==> src/rtl/slurm_core_if.sv <==
// ============================================================================
// Module   : slurm_core_if
// Purpose  : Word-addressed single-port memory bus between the core and memory.
// Revision : 1.0  initial release
// ============================================================================
`default_nettype none

interface slurm_core_if #(
    parameter int BITS = 16
);
    logic            mem_req;
    logic            mem_we;
    logic [BITS-1:0] mem_addr;
    logic [BITS-1:0] mem_wdata;
    logic [BITS-1:0] mem_rdata;
    logic            mem_ready;

    modport master (
        output mem_req,
        output mem_we,
        output mem_addr,
        output mem_wdata,
        input  mem_rdata,
        input  mem_ready
    );

    modport slave (
        input  mem_req,
        input  mem_we,
        input  mem_addr,
        input  mem_wdata,
        output mem_rdata,
        output mem_ready
    );
endinterface

`default_nettype wire

==> src/rtl/slurm_core.sv <==
// ============================================================================
// Module   : slurm_core
// Purpose  : Multicycle 16-bit-instruction core (FETCH/EXEC/MEM/HALT).
// Revision : 1.0  initial release
// ============================================================================
`default_nettype none

module slurm_core #(
    parameter int          BITS     = 16,
    parameter int          REG_BITS = 3,
    parameter logic [31:0] RESET_PC = 32'd0
) (
    input  wire logic        CLK,
    input  wire logic        RST,
    slurm_core_if.master     bus,
    output logic             halted,
    output logic [2:0]       flags
);
    localparam int NREGS = 2 ** REG_BITS;

    localparam logic [3:0] c_OP_MOVI = 4'h1;
    localparam logic [3:0] c_OP_ADD  = 4'h2;
    localparam logic [3:0] c_OP_SUB  = 4'h3;
    localparam logic [3:0] c_OP_AND  = 4'h4;
    localparam logic [3:0] c_OP_OR   = 4'h5;
    localparam logic [3:0] c_OP_XOR  = 4'h6;
    localparam logic [3:0] c_OP_LD   = 4'h7;
    localparam logic [3:0] c_OP_ST   = 4'h8;
    localparam logic [3:0] c_OP_BZ   = 4'h9;
    localparam logic [3:0] c_OP_JMP  = 4'hA;
    localparam logic [3:0] c_OP_HALT = 4'hB;

    localparam logic [BITS-1:0] c_ONE      = {{(BITS-1){1'b0}}, 1'b1};
    localparam logic [BITS-1:0] c_RESET_PC = RESET_PC[BITS-1:0];

    typedef enum logic [1:0] {
        S_FETCH = 2'd0,
        S_EXEC  = 2'd1,
        S_MEM   = 2'd2,
        S_HALT  = 2'd3
    } state_t;

    state_t            state_q;
    logic [BITS-1:0]   pc_q;
    logic [15:0]       ir_q;
    logic [BITS-1:0]   regs_q [NREGS];
    logic [2:0]        flags_q;
    logic              halted_q;
    logic              mem_req_q;
    logic              mem_we_q;
    logic [BITS-1:0]   mem_addr_q;
    logic [BITS-1:0]   mem_wdata_q;

    logic [3:0]          op;
    logic [REG_BITS-1:0] rd_idx;
    logic [REG_BITS-1:0] ra_idx;
    logic [REG_BITS-1:0] rb_idx;
    logic [BITS-1:0]     opa;
    logic [BITS-1:0]     opb;
    logic [BITS-1:0]     opd;
    logic [BITS-1:0]     imm_sext;
    logic [BITS-1:0]     res_d;
    logic                carry_d;
    logic [BITS-1:0]     pc_d;
    logic                w_unused_ir;

    assign op       = ir_q[15:12];
    assign rd_idx   = ir_q[8 +: REG_BITS];
    assign ra_idx   = ir_q[4 +: REG_BITS];
    assign rb_idx   = ir_q[0 +: REG_BITS];
    assign opa      = regs_q[ra_idx];
    assign opb      = regs_q[rb_idx];
    assign opd      = regs_q[rd_idx];
    assign imm_sext = {{(BITS-8){ir_q[7]}}, ir_q[7:0]};
    assign w_unused_ir = &{1'b0, ir_q};

    // SUB borrow falls out of the (BITS+1)-bit difference: top bit set iff opa < opb.
    always_comb begin
        res_d   = '0;
        carry_d = 1'b0;
        case (op)
            c_OP_ADD: {carry_d, res_d} = {1'b0, opa} + {1'b0, opb};
            c_OP_SUB: {carry_d, res_d} = {1'b0, opa} - {1'b0, opb};
            c_OP_AND: res_d = opa & opb;
            c_OP_OR:  res_d = opa | opb;
            c_OP_XOR: res_d = opa ^ opb;
            default:  res_d = '0;
        endcase
    end

    always_comb begin
        pc_d = pc_q;
        if (op == c_OP_BZ && flags_q[1]) begin
            pc_d = pc_q + imm_sext;
        end else if (op == c_OP_JMP) begin
            pc_d = opa;
        end
    end

    always_ff @(posedge CLK) begin
        if (RST) begin
            state_q     <= S_FETCH;
            pc_q        <= c_RESET_PC;
            ir_q        <= '0;
            flags_q     <= 3'b000;
            halted_q    <= 1'b0;
            mem_req_q   <= 1'b1;
            mem_we_q    <= 1'b0;
            mem_addr_q  <= c_RESET_PC;
            mem_wdata_q <= '0;
            for (int i = 0; i < NREGS; i++) begin
                regs_q[i] <= '0;
            end
        end else begin
            case (state_q)
                S_FETCH: begin
                    if (bus.mem_ready) begin
                        ir_q      <= bus.mem_rdata[15:0];
                        pc_q      <= pc_q + c_ONE;
                        mem_req_q <= 1'b0;
                        state_q   <= S_EXEC;
                    end
                end
                S_EXEC: begin
                    state_q    <= S_FETCH;
                    mem_req_q  <= 1'b1;
                    mem_we_q   <= 1'b0;
                    mem_addr_q <= pc_d;
                    pc_q       <= pc_d;
                    case (op)
                        c_OP_MOVI: regs_q[rd_idx] <= imm_sext;
                        c_OP_ADD, c_OP_SUB, c_OP_AND, c_OP_OR, c_OP_XOR: begin
                            regs_q[rd_idx] <= res_d;
                            flags_q        <= {res_d[BITS-1], (res_d == '0), carry_d};
                        end
                        c_OP_LD, c_OP_ST: begin
                            state_q     <= S_MEM;
                            mem_we_q    <= (op == c_OP_ST);
                            mem_addr_q  <= opa;
                            mem_wdata_q <= opd;
                        end
                        c_OP_HALT: begin
                            state_q   <= S_HALT;
                            mem_req_q <= 1'b0;
                            halted_q  <= 1'b1;
                        end
                        default: ;
                    endcase
                end
                S_MEM: begin
                    if (bus.mem_ready) begin
                        if (!mem_we_q) begin
                            regs_q[rd_idx] <= bus.mem_rdata;
                        end
                        state_q    <= S_FETCH;
                        mem_req_q  <= 1'b1;
                        mem_we_q   <= 1'b0;
                        mem_addr_q <= pc_q;
                    end
                end
                S_HALT: begin
                    mem_req_q <= 1'b0;
                    halted_q  <= 1'b1;
                end
                default: state_q <= S_FETCH;
            endcase
        end
    end

    assign bus.mem_req   = mem_req_q;
    assign bus.mem_we    = mem_we_q;
    assign bus.mem_addr  = mem_addr_q;
    assign bus.mem_wdata = mem_wdata_q;
    assign halted        = halted_q;
    assign flags         = flags_q;
endmodule

`default_nettype wire

==> src/flat_wrapper.sv <==
// flat-port wrapper written by rule: the top's interface ports become plain ports
module slurm_core_flat 
#(
    parameter int          BITS     = 16,
    parameter int          REG_BITS = 3,
    parameter logic [31:0] RESET_PC = 32'd0
)
  (CLK, RST, halted, flags, bus_mem_req, bus_mem_we, bus_mem_addr, bus_mem_wdata, bus_mem_rdata, bus_mem_ready);
  slurm_core_if #(.BITS(BITS)) bus_i ();
  input  wire logic CLK;
  input  wire logic RST;
  output logic halted;
  output logic [2:0] flags;
  output wire logic [$bits(bus_i.mem_req)-1:0] bus_mem_req;
  output wire logic [$bits(bus_i.mem_we)-1:0] bus_mem_we;
  output wire logic [$bits(bus_i.mem_addr)-1:0] bus_mem_addr;
  output wire logic [$bits(bus_i.mem_wdata)-1:0] bus_mem_wdata;
  input wire logic [$bits(bus_i.mem_rdata)-1:0] bus_mem_rdata;
  input wire logic [$bits(bus_i.mem_ready)-1:0] bus_mem_ready;
  assign bus_mem_req = bus_i.mem_req;
  assign bus_mem_we = bus_i.mem_we;
  assign bus_mem_addr = bus_i.mem_addr;
  assign bus_mem_wdata = bus_i.mem_wdata;
  assign bus_i.mem_rdata = bus_mem_rdata;
  assign bus_i.mem_ready = bus_mem_ready;
  slurm_core #(.BITS(BITS), .REG_BITS(REG_BITS), .RESET_PC(RESET_PC)) u_core (.CLK(CLK), .RST(RST), .bus(bus_i), .halted(halted), .flags(flags));
endmodule
==> config.mk <==
export PLATFORM = asap7
export DESIGN_NAME = slurm_core_flat
export DESIGN_NICKNAME = d
export VERILOG_FILES = /design/src/rtl/slurm_core_if.sv /design/src/rtl/slurm_core.sv /design/src/flat_wrapper.sv
export SDC_FILE = /design/constraint.sdc
export NUM_CORES = 1
export LEC_CHECK = 0
export BUFFER_PORTS_ARGS = -buffer_cell BUFx2_ASAP7_75t_R
export CORE_MARGIN = 2
export CORE_UTILIZATION = 65
export CORNER = WC
export DETAILED_ROUTE_END_ITERATION = 10
export PLACE_DENSITY = 0.84
export SYNTH_ARGS = -nofsm -noshare
export SYNTH_HDL_FRONTEND = slang
export SYNTH_SLANG_ARGS = --single-unit
==> constraint.sdc <==
# times in ps, capacitances in fF
create_clock -name CLK -period 2320 [get_ports CLK]
set_clock_uncertainty 20 [all_clocks]
set_input_delay 464 -clock CLK [delete_from_list [all_inputs] [get_ports CLK]]
set_output_delay 464 -clock CLK [all_outputs]
set_load 0.5 [all_outputs]
# Word level (Yosys, flattened, before mapping)
# Memories as Yosys holds them, arrays and structs flattened. A register that Yosys moved wholly into a read port is not among the register bits.
# Cells that the tools add are included.
# W data, S select, Z words.
totals:
  output_inout_bits: 38
  ramBits: 128
  regBits: 56
  in_bits: 19
  n_memories: 1
op_classes:
  reduce_logical: 18
  bitwise: 5
  add_sub_neg: 4
  n_mux: 45
  eq_ne: 17
mem_list:
  columns: ["memory", "depth", "width", "read_ports", "rd_clocked_by_memory_dff", "write_ports", "line", "text"]
  rows:
  - ["u_core.regs_q", 8, 16, 3, 3, 8, "slurm_core.sv:46", "logic [BITS-1:0] regs_q [NREGS];"]
ops:
  columns: ["cell", "n"]
  rows:
  - ["$mux W16", 8]
  - ["$pmux W16 S5", 1]
  - ["$pmux W16 S2", 2]
  - ["$mux W1", 21]
  - ["$add A16 B16 Y17", 1]
  - ["$sub A16 B16 Y17", 1]
  - ["$add A16 B1 Y16 const B", 1]
  - ["$add A16 B16 Y16", 1]
  - ["$and A16 B16 Y16", 1]
  - ["$eq A4 B3 Y1 const B", 4]
  - ["$eq A4 B4 Y1 const B", 4]
  - ["$logic_not A16 Y1", 1]
  - ["$or A16 B16 Y16", 1]
  - ["$reduce_or A16 Y1", 1]
  - ["$xor A16 B16 Y16", 1]
  - ["$mux W3", 5]
  - ["$reduce_and A2 Y1", 7]
  - ["$eq A4 B2 Y1 const B", 2]
  - ["$ne A2 B2 Y1 const B", 3]
  - ["$pmux W1 S2", 3]
  - ["$pmux W2 S3", 1]
  - ["$reduce_bool A2 Y1", 3]
  - ["$reduce_or A5 Y1", 1]
  - ["$eq A2 B2 Y1 const B", 2]
  - ["11 further kinds", 13]

# Longest topological paths before layout
# Gate-level depths: netlist of the first run.
logic_depth:
  depth_word: 10
  ltp_mapped: 18

# Worst setup path after synthesis of the first run
# Ideal clock, no wire load.
synth_path:
  path_type: "input port to flip-flop"
  startpoint: "input RST"
  endpoint: "memory u_core.regs_q[5][5]"
  path_buffers: 4
  arrival_time_ps: 860.5
  slack_ps: 1410.5
  t_required_ps: 2271.0
  setup_ps: 29.0
  stages: 9
  path_cell_list: "BUFx2 > OR4x1 > BUFx2 > AND3x1 > OR3x1 > BUFx2 > INVx1 > BUFx2 > AO21x1"
synth_lines:
  columns: ["element", "line", "text"]
  rows:
  - ["from (decl)", "flat_wrapper.sv:11", "input wire logic RST;"]
  - ["to (decl)", "slurm_core.sv:46", null]

==> impl_summary.md, run 1 <==
Run status
The flow ran to the end, and the final reports show no timing, DRC or antenna violations.

Clocking
The number of buffers inserted to repair setup after CTS is 0. The buffer cell driving the clock tree root is BUFx4. The clock input transition at the sequential cells of the worst setup and hold paths is around 26 ps. In this run the number of H-tree levels came out at 1. The clock tree from TritonCTS is done. Post-CTS repair changed the size of 0 cells. The buffer depth of the longest clock path is 3. In this run, CTS created clock tree buffers numbering 26. The total number of clock tree sinks is about 210. The clock insertion delay at the later pin of the skew report is approximately 160 ps. The number of buffers inserted for hold repair after clock tree synthesis is 0.

Route
The DRC violation count after routing is 0. The wire length per cell is approximately 3.3 microns. The number of vias after detailed routing is approximately 22000.

The first routing iteration left about 680 violations. Once detail routing completed, the nets flagged for antenna violations numbered 0. The via-per-instance ratio is just under 10. The first TritonRoute pass finished after 5 iterations. The routed wire length is ~7500 microns.

STA
Headroom to the max-slew limit came out at 0.120. The accumulated negative setup slack is 0 ps. Based on the critical path, the design can be clocked at up to 0.839 GHz.

In the finished design, the share of the clock period the worst path needs comes to 0.514. The number of endpoints with negative hold slack in the final report is 0. Setup repair after global routing left no endpoint under its margin.

The transition time at the pin with the least slew margin is 282 ps. Setup violations remaining at the end of the flow were counted as 0. The post-layout minimum cycle time is around 1200 ps. The count of final max-slew check failures came to 0.

Logic synthesis
Synthesis produced roughly 2200 cells. The most used flip-flop cell after synthesis is DFFHQNx1. After synthesis, the share of flip-flops with an asynchronous set or reset is 0. A synthesized cell averages between 0.1 and 0.15 sq um. The cell area after synthesis is 253 sq um. The number of warnings printed during yosys synthesis is 1. For this run, the register share of the synthesized area comes to 0.236. The number of different library cells used by synthesis comes to 47. The number of flip-flops and latches in the synthesized netlist is ~200. The total nets after synthesis is about 2200.

Worst setup path
By startpoint and endpoint, the worst setup path is classified as flip-flop to flip-flop. Traced cell by cell, the critical path runs through BUFx2, NAND2x1, OA211x2, OR3x1, AND4x1, FAx1, INVx1, AND3x1, OR4x1, OA211x2, OR5x1, OA211x2, OA21x2, AOI211x1, AO21x1, OA21x2. STA classifies the critical path startpoint as a flip-flop. Among the stages of the critical path, the cell type that occurs most often is OA211x2. Along the worst path, the maximum fanout reaches 39. Together, buffers and inverters on the worst path number 2.

In this design, the stage delay of the slowest critical-path cell is about 180 ps. STA puts the critical path data required time at 2436 ps. The family of cells with the greatest summed delay on the critical path is compound AO/OA/AOI/OAI gates. The arrival time of data at the critical path endpoint is around 1300 ps. The critical path capture point type is a flip-flop. The slowest stage of the critical path is the DFFHQNx3 cell.

Global routing
The global-route wire length before repair is around 11000 microns. The total congestion overflow after global routing is 0. The via count of the first global-routing pass is roughly 19000. The maximum number of pins on one net before global-route repair is 97. In the global route stage, overall resource usage came out at 0.153.

Placed design
In this run the tool buffered the top-level ports with 56 buffer cells. The congestion estimate from routability-driven global placement came to 0.688. The wire-length estimate of the detail-placed layout is around 5300 microns.

Finish
Leaving out fill and tap cells, the most frequent cells in the layout are AO21x1, INVx1, NAND2x1, OA211x2, DFFHQNx1. Relative to the synthesized area, the layout overhead comes to 0.922%. The fraction of final layout cells with drive strength greater than 1 is 0.326. The count of fill cells added during filler insertion is ~2000. The utilization after layout is 0.668. Leaving out fill and tap cells, the most frequent cell in the layout is AO21x1.

The number of nets in the finished design is between 2000 and 2500. 0 antenna diodes ended up in the layout.

Power and ir drop
Summed over all cells, the static leakage comes to ~3400 nW. Of the total power, registers draw 0.344. Internal power comes to approximately 0.00017 W. The proportion of power drawn by combinational gates is 0.384.

The worst vdd rail ir drop is approximately 0.42 mV. Of the total power, the share spent switching nets is 0.350. The power per cell area is a little over 1000 mW/mm^2. The fraction of power consumed by the clock network is 0.273. The analysis attributes to net switching a power of approximately 0.000092 W.

Floorplanning
The initial core utilization is 0.662. The number of standard-cell rows in the floorplan is just over 70. During I/O placement, the number of pins put on the boundary was 57. The die footprint is 563 sq um. The core area is ~380 sq um. The vertical die dimension is 23.7 microns. The width of the die is between 20 and 25 microns.

Hold path
In this run the most critical hold path is launched from u_core.halted$_SDFFE_PP0P_. The tightest min-delay check is of the flip-flop to flip-flop type.

Run
The tool flagged a number of max-cap violations equal to 0.
through the flow:
step / instance area (sq um) / hold slack (ps) / power, W / std cells / setup slack (ps)
6_report: 255 / 59.5 / 0.000263 / 2280 / 1128
5_1_grt: 255 / 62.9 / 0.000268 / 2280 / 1120
4_1_cts: 255 / 60.0 / 0.000260 / 2280 / 1165
3_5_place_dp: 249 / 59.6 / 0.000192 / 2233 / 1169
3_3_place_gp: 249 / 59.5 / 0.000190 / 2233 / 1182
2_1_floorplan: 253 / 56.6 / 0.000179 / 2198 / 1410
worst register-to-register path: stages, from the launching register on:
cell,delay [ps]
DFFHQNx3,178
BUFx2,161
NAND2x1,29
OA211x2,70
OR3x1,59
AND4x1,52
FAx1,59
INVx1,32
AND3x1,30
OR4x1,78
OA211x2,76
OR5x1,74
OA211x2,59
OA21x2,33
AOI211x1,27
AO21x1,76
OA21x2,56
layer usage:
metal | global-route usage | up-vias | wire length [microns]
M5 | 0.0494 | 14 | 428
M2 | 0.325 | 11500 | 2080
M7 | 0 | - | 0
M4 | 0.0595 | 348 | 1490
M6 | 0 | 0 | 17
M3 | 0.309 | 2611 | 3520
M1 | - | 7696 | -
flip-flops by register name, summed over array words and instances, names as in the netlist, named ones only:
register / cells
u_core.bus.mem_wdata: 16
u_core.flags: 3
u_core.bus.mem_req: 1
u_core.pc_q: 16
u_core.bus.mem_we: 1
u_core.state_q: 2
u_core.ir_q: 15
u_core.bus.mem_addr: 16
u_core.regs_q: 128
u_core.halted: 1
layout make-up:
type,count,area (sq um),area share
clock inverter,3,0.496,0.00194
tap,144,4.20,0.0164
sequential,205,59.9,0.235
timing repair buffer,93,6.94,0.0272
clock buffer,44,6.30,0.0247
inverter,213,9.39,0.0368
multi-input combinational,1578,168,0.658
cell usage after synthesis, drive strengths merged, types with 7 or more instances:
| cell type | instances | area [sq um] |
|---|---|---|
| OA22 | 17 | 2.48 |
| AO31 | 7 | 1.63 |
| DFFHQN | 205 | 59.8 |
| AND2 | 111 | 9.71 |
| AO21 | 256 | 22.4 |
| AND3 | 126 | 11.0 |
| AO22 | 11 | 1.46 |
| AO221 | 26 | 3.79 |
| AND4 | 23 | 2.35 |
| AO32 | 28 | 3.27 |
| AOI21 | 22 | 2.57 |
| OR2 | 28 | 2.45 |
| OR3 | 114 | 9.97 |
| AOI221 | 7 | 1.43 |
| NAND2 | 204 | 17.9 |
| AOI211 | 30 | 5.25 |
| INV | 213 | 9.33 |
| OAI22 | 20 | 2.92 |
| XNOR2 | 39 | 6.33 |
| BUF | 202 | 15.8 |
| OAI21 | 52 | 6.07 |
| NOR3 | 19 | 3.05 |
| AO211 | 15 | 3.50 |
| OA21 | 86 | 8.78 |
| OR4 | 20 | 2.04 |
| OA211 | 203 | 23.7 |
| NOR2 | 45 | 3.94 |
| MAJ | 27 | 3.54 |
power groups by stage:
| stage | clock network, W | logic [W] | registers [W] |
|---|---|---|---|
| 2_1_floorplan | 0 | 0.0000888 | 0.0000905 |
| 3_3_place_gp | 0 | 0.0000972 | 0.0000932 |
| 3_5_place_dp | 0 | 0.0000983 | 0.0000932 |
| 4_1_cts | 0.0000709 | 0.0000986 | 0.0000904 |
| 5_1_grt | 0.0000739 | 0.000103 | 0.0000906 |
| 6_report | 0.0000718 | 0.000101 | 0.0000905 |
path summary, 6_finish.rpt:
kind / slack, ps / endpoint / cells after the start
worst max-delay path: 1128 / u_core.regs_q[4][8]$_SDFFCE_PN0P_ / 16
worst min-delay path: 59 / u_core.halted$_SDFFE_PP0P_ / 1
worst max register to register: 1128 / u_core.regs_q[4][8]$_SDFFCE_PN0P_ / 16
worst min register to register: 59 / u_core.halted$_SDFFE_PP0P_ / 1
kinds of logic (layout without fill, tap and decap cells):
group | Yosys count | after routing | share of synthesized area
AOI/OAI and AO/OA | 800 | 800 | 0.366
and+or+nand+nor | 704 | 704 | 0.254
buffers and inverters | 415 | 353 | 0.0992
DFF | 205 | 205 | 0.236
xor gates and xnor gates | 42 | 42 | 0.0269
adders and majority gates | 32 | 32 | 0.0180
No activity file was read; power rests on OpenSTA's default activity.
==> inputs of run 2 (changes only) <==
--- a/config.mk
+++ b/config.mk
@@ -7,10 +7,10 @@
 export LEC_CHECK = 0
 export BUFFER_PORTS_ARGS = -buffer_cell BUFx2_ASAP7_75t_R
 export CORE_MARGIN = 2
-export CORE_UTILIZATION = 65
+export CORE_UTILIZATION = 57
 export CORNER = WC
 export DETAILED_ROUTE_END_ITERATION = 10
-export PLACE_DENSITY = 0.84
+export PLACE_DENSITY = 0.78
 export SYNTH_ARGS = -nofsm -noshare
 export SYNTH_HDL_FRONTEND = slang
 export SYNTH_SLANG_ARGS = --single-unit
==> constraint.sdc (replaced) <==
# times in ps, capacitances in fF
create_clock -name CLK -period 1060 [get_ports CLK]
set_clock_uncertainty 20 [all_clocks]
set_input_delay 212 -clock CLK [delete_from_list [all_inputs] [get_ports CLK]]
set_output_delay 212 -clock CLK [all_outputs]
set_load 0.5 [all_outputs]
==> run 2 against run 1 <==
  * Register-to-register slack lost 1100 ps
  * Sequential share of layout area is 0.096 points lower
  * Count of clock-buffer cells in the layout rose by 1
  * Global-route usage is 1.1 points lower
  * Die area is 12% higher
  * Design area increased by 0.43%
  * Final cell count rose by 0.88%
  * Routed wire length rose by 2.5%
  * Highest routed layer unchanged
==> impl_summary.md, run 2 (synthesis gave the netlist of run 1 again) <==
Run status
The flow ran to the end, and the final reports show no timing, DRC or antenna violations.

Placed design
After detailed placement, the total cell area comes to ~250 sq um. Routability-driven placement finished with a final weighted congestion of 0.672. Once detailed placement completed, the half-perimeter wirelength came to ~5500 microns. Buffers placed on the I/O ports in this run total 56.

STA
The transition time at the pin with the least slew margin is approximately 300 ps. The accumulated negative setup slack is 0 ps. Derived from the worst setup path, the maximum achievable clock frequency is slightly below 1 GHz. Dividing the final minimum period by the clock period gives 0.959. The normalized max-slew margin is 0.0603. The post-layout minimum cycle time is roughly 1000 ps. The number of endpoints with negative hold slack in the final report is 0.

Setup repair after global routing left no endpoint under its margin. The final setup violation count is 0. The count of final max-slew check failures is 0.

Route
The wire length per cell is between 3 and 4 microns. The final antenna-violating net count is 0. The detailed-routing iteration count for the pre-antenna-repair pass is 5.

After detailed routing, the number of remaining DRC violations is 0. The number of vias after detailed routing is between 20000 and 25000. After detailed routing, the wire length on M2 is approximately 2300 microns. The routed wire length is 7730 microns.

The via-per-instance ratio is just under 10. The total M3 wirelength after detailed routing is around 3600 microns. The starting DRC count in detailed routing is 737. In the detailed route, the total length drawn on M4 is 1440 microns.

Worst setup path
The startpoint type of the worst setup path is a flip-flop. The peak fanout along the critical path is 82. For the worst setup path, the data arrival time is between 1000 and 1500 ps.

On the worst path, the slowest cell contributes a delay of between 100 and 150 ps. The data required time at the worst endpoint is between 1000 and 1500 ps. Among all stages on the critical path, the largest delay is contributed by DFFHQNx3. Together, buffers and inverters on the worst path number 1.

The cell family contributing the most delay on the critical path is compound AO/OA/AOI/OAI gates. The worst setup path category is flip-flop to flip-flop. Traced cell by cell, the critical path runs through BUFx5, OA211x2, OR3x1, NAND2x1, XNOR2x2, OR4x1, OA211x2, OA21x2, XNOR2x1, AO211x2, AO22x1, OA21x2. STA classifies the critical path endpoint as a flip-flop.

Clocking
TritonCTS built the clock tree. The number of buffers inserted to repair setup after CTS is 0. Clock tree synthesis found a total of about 210 sinks. After clock tree synthesis, the flow added hold-fix buffers numbering 0. The clock reaches the later pin of the worst-skew pair after roughly 160 ps.

The buffer depth of the longest clock path is 3. The H-tree level count is 1. After clock tree synthesis, the clock-pin slew on the worst setup and hold paths is 26 ps. The tree is rooted in a BUFx4. The total CTS buffers is 26. The post-cts gate resize count is 0.

Floorplanning
The width of the die is approximately 25 microns. The core area is approximately 440 sq um. The initial utilization of the core area, before any placement, comes to 0.579. The die footprint is between 600 and 700 sq um. between 50 and 60 I/O pins were placed. The initialized floorplan defines 77 standard-cell rows. The vertical die dimension is roughly 25 microns.

Finish
The count of fill cells added during filler insertion is approximately 2300. The most common cell after layout, fill and taps aside is AO21x1. The diode insertion count for antenna repair is 0. In the final layout, flip-flops and latches occupy 59.9 sq um. The area of all placed cells without fillers is 256 sq um.

Of the cells placed in the final design, the portion with a size suffix greater than 1 is 0.329. The area of the multi-input gates is between 150 and 200 sq um. The library cells used most frequently in the layout, excluding fill and tap cells, are AO21x1, INVx1, NAND2x1, OA211x2, DFFHQNx1.

The register containing the most flip-flops in the final layout is u_core.regs_q. The register with the most flip-flops in the layout has approximately 130 of them. The area added between synthesis and finish is 1.36%. After the last flow step, the layout net total stands at between 2000 and 2500.

Global routing
The total congestion overflow after global routing is 0. The via count of the first global-routing pass is 18400. The combined global-route utilization of all metal layers is 0.141. Entering global routing, the biggest net connects 94 pins. The first global-routing pass estimated about 11000 microns of wire.

Hold path
The type of the most critical hold path is flip-flop to flip-flop.

Power and ir drop
The worst vdd rail ir drop is 1.46 mV. The power per cell area is about 2200 mW/mm^2. The leakage power is roughly 3400 nW.

Run
The max-capacitance violation count is 0.
[run 2: where the power goes]
group          total (W)  switching (W)  internal, W
clock           0.000156      0.0000706    0.0000849
sequential      0.000197     0.00000892     0.000188
combinational   0.000218       0.000121    0.0000947
[run 2: cell type report]
cell class	count	area share
Clock inverter	3	0.00193
Multi-Input combinational cell	1578	0.656
Clock buffer	45	0.0245
Timing Repair Buffer	102	0.0302
Sequential cell	205	0.234
Inverter	213	0.0366
Tap cell	154	0.0175
[run 2: final timing paths]
check | start | endpoint | slack (ps) | cells past startpoint
max | flip-flop | u_core.regs_q[4][14]$_SDFFCE_PN0P_ | 43 | 12
min | u_core.halted$_SDFFE_PP0P_ | u_core.halted$_SDFFE_PP0P_ | 60 | 1
min reg2reg | u_core.halted$_SDFFE_PP0P_ | u_core.halted$_SDFFE_PP0P_ | 60 | 1
max reg2reg | flip-flop | u_core.regs_q[4][14]$_SDFFCE_PN0P_ | 43 | 12
[run 2: per-stage QoR]
stage               instances  setup WS [ps]  hold slack, ps  power [W]  utilization
detailed placement       2252           72.5            60.4   0.000415        0.572
global placement         2252           83.3            59.2   0.000413        0.572
CTS                      2300           67.3            60.7   0.000564        0.587
floorplan                2198            150            56.6   0.000388            -
global route             2300           31.9            66.1   0.000582        0.587
finish                   2300           43.0            59.6   0.000571        0.587
[run 2: routing by layer]
metal  share of wire  vias up  GRT usage
M7                 0        -          0
M6           0.00026        0          0
M5             0.046        4     0.0360
M4              0.19      271     0.0529
M3              0.47     2443      0.287
M2              0.30    11700      0.311
M1                 -     7712          -
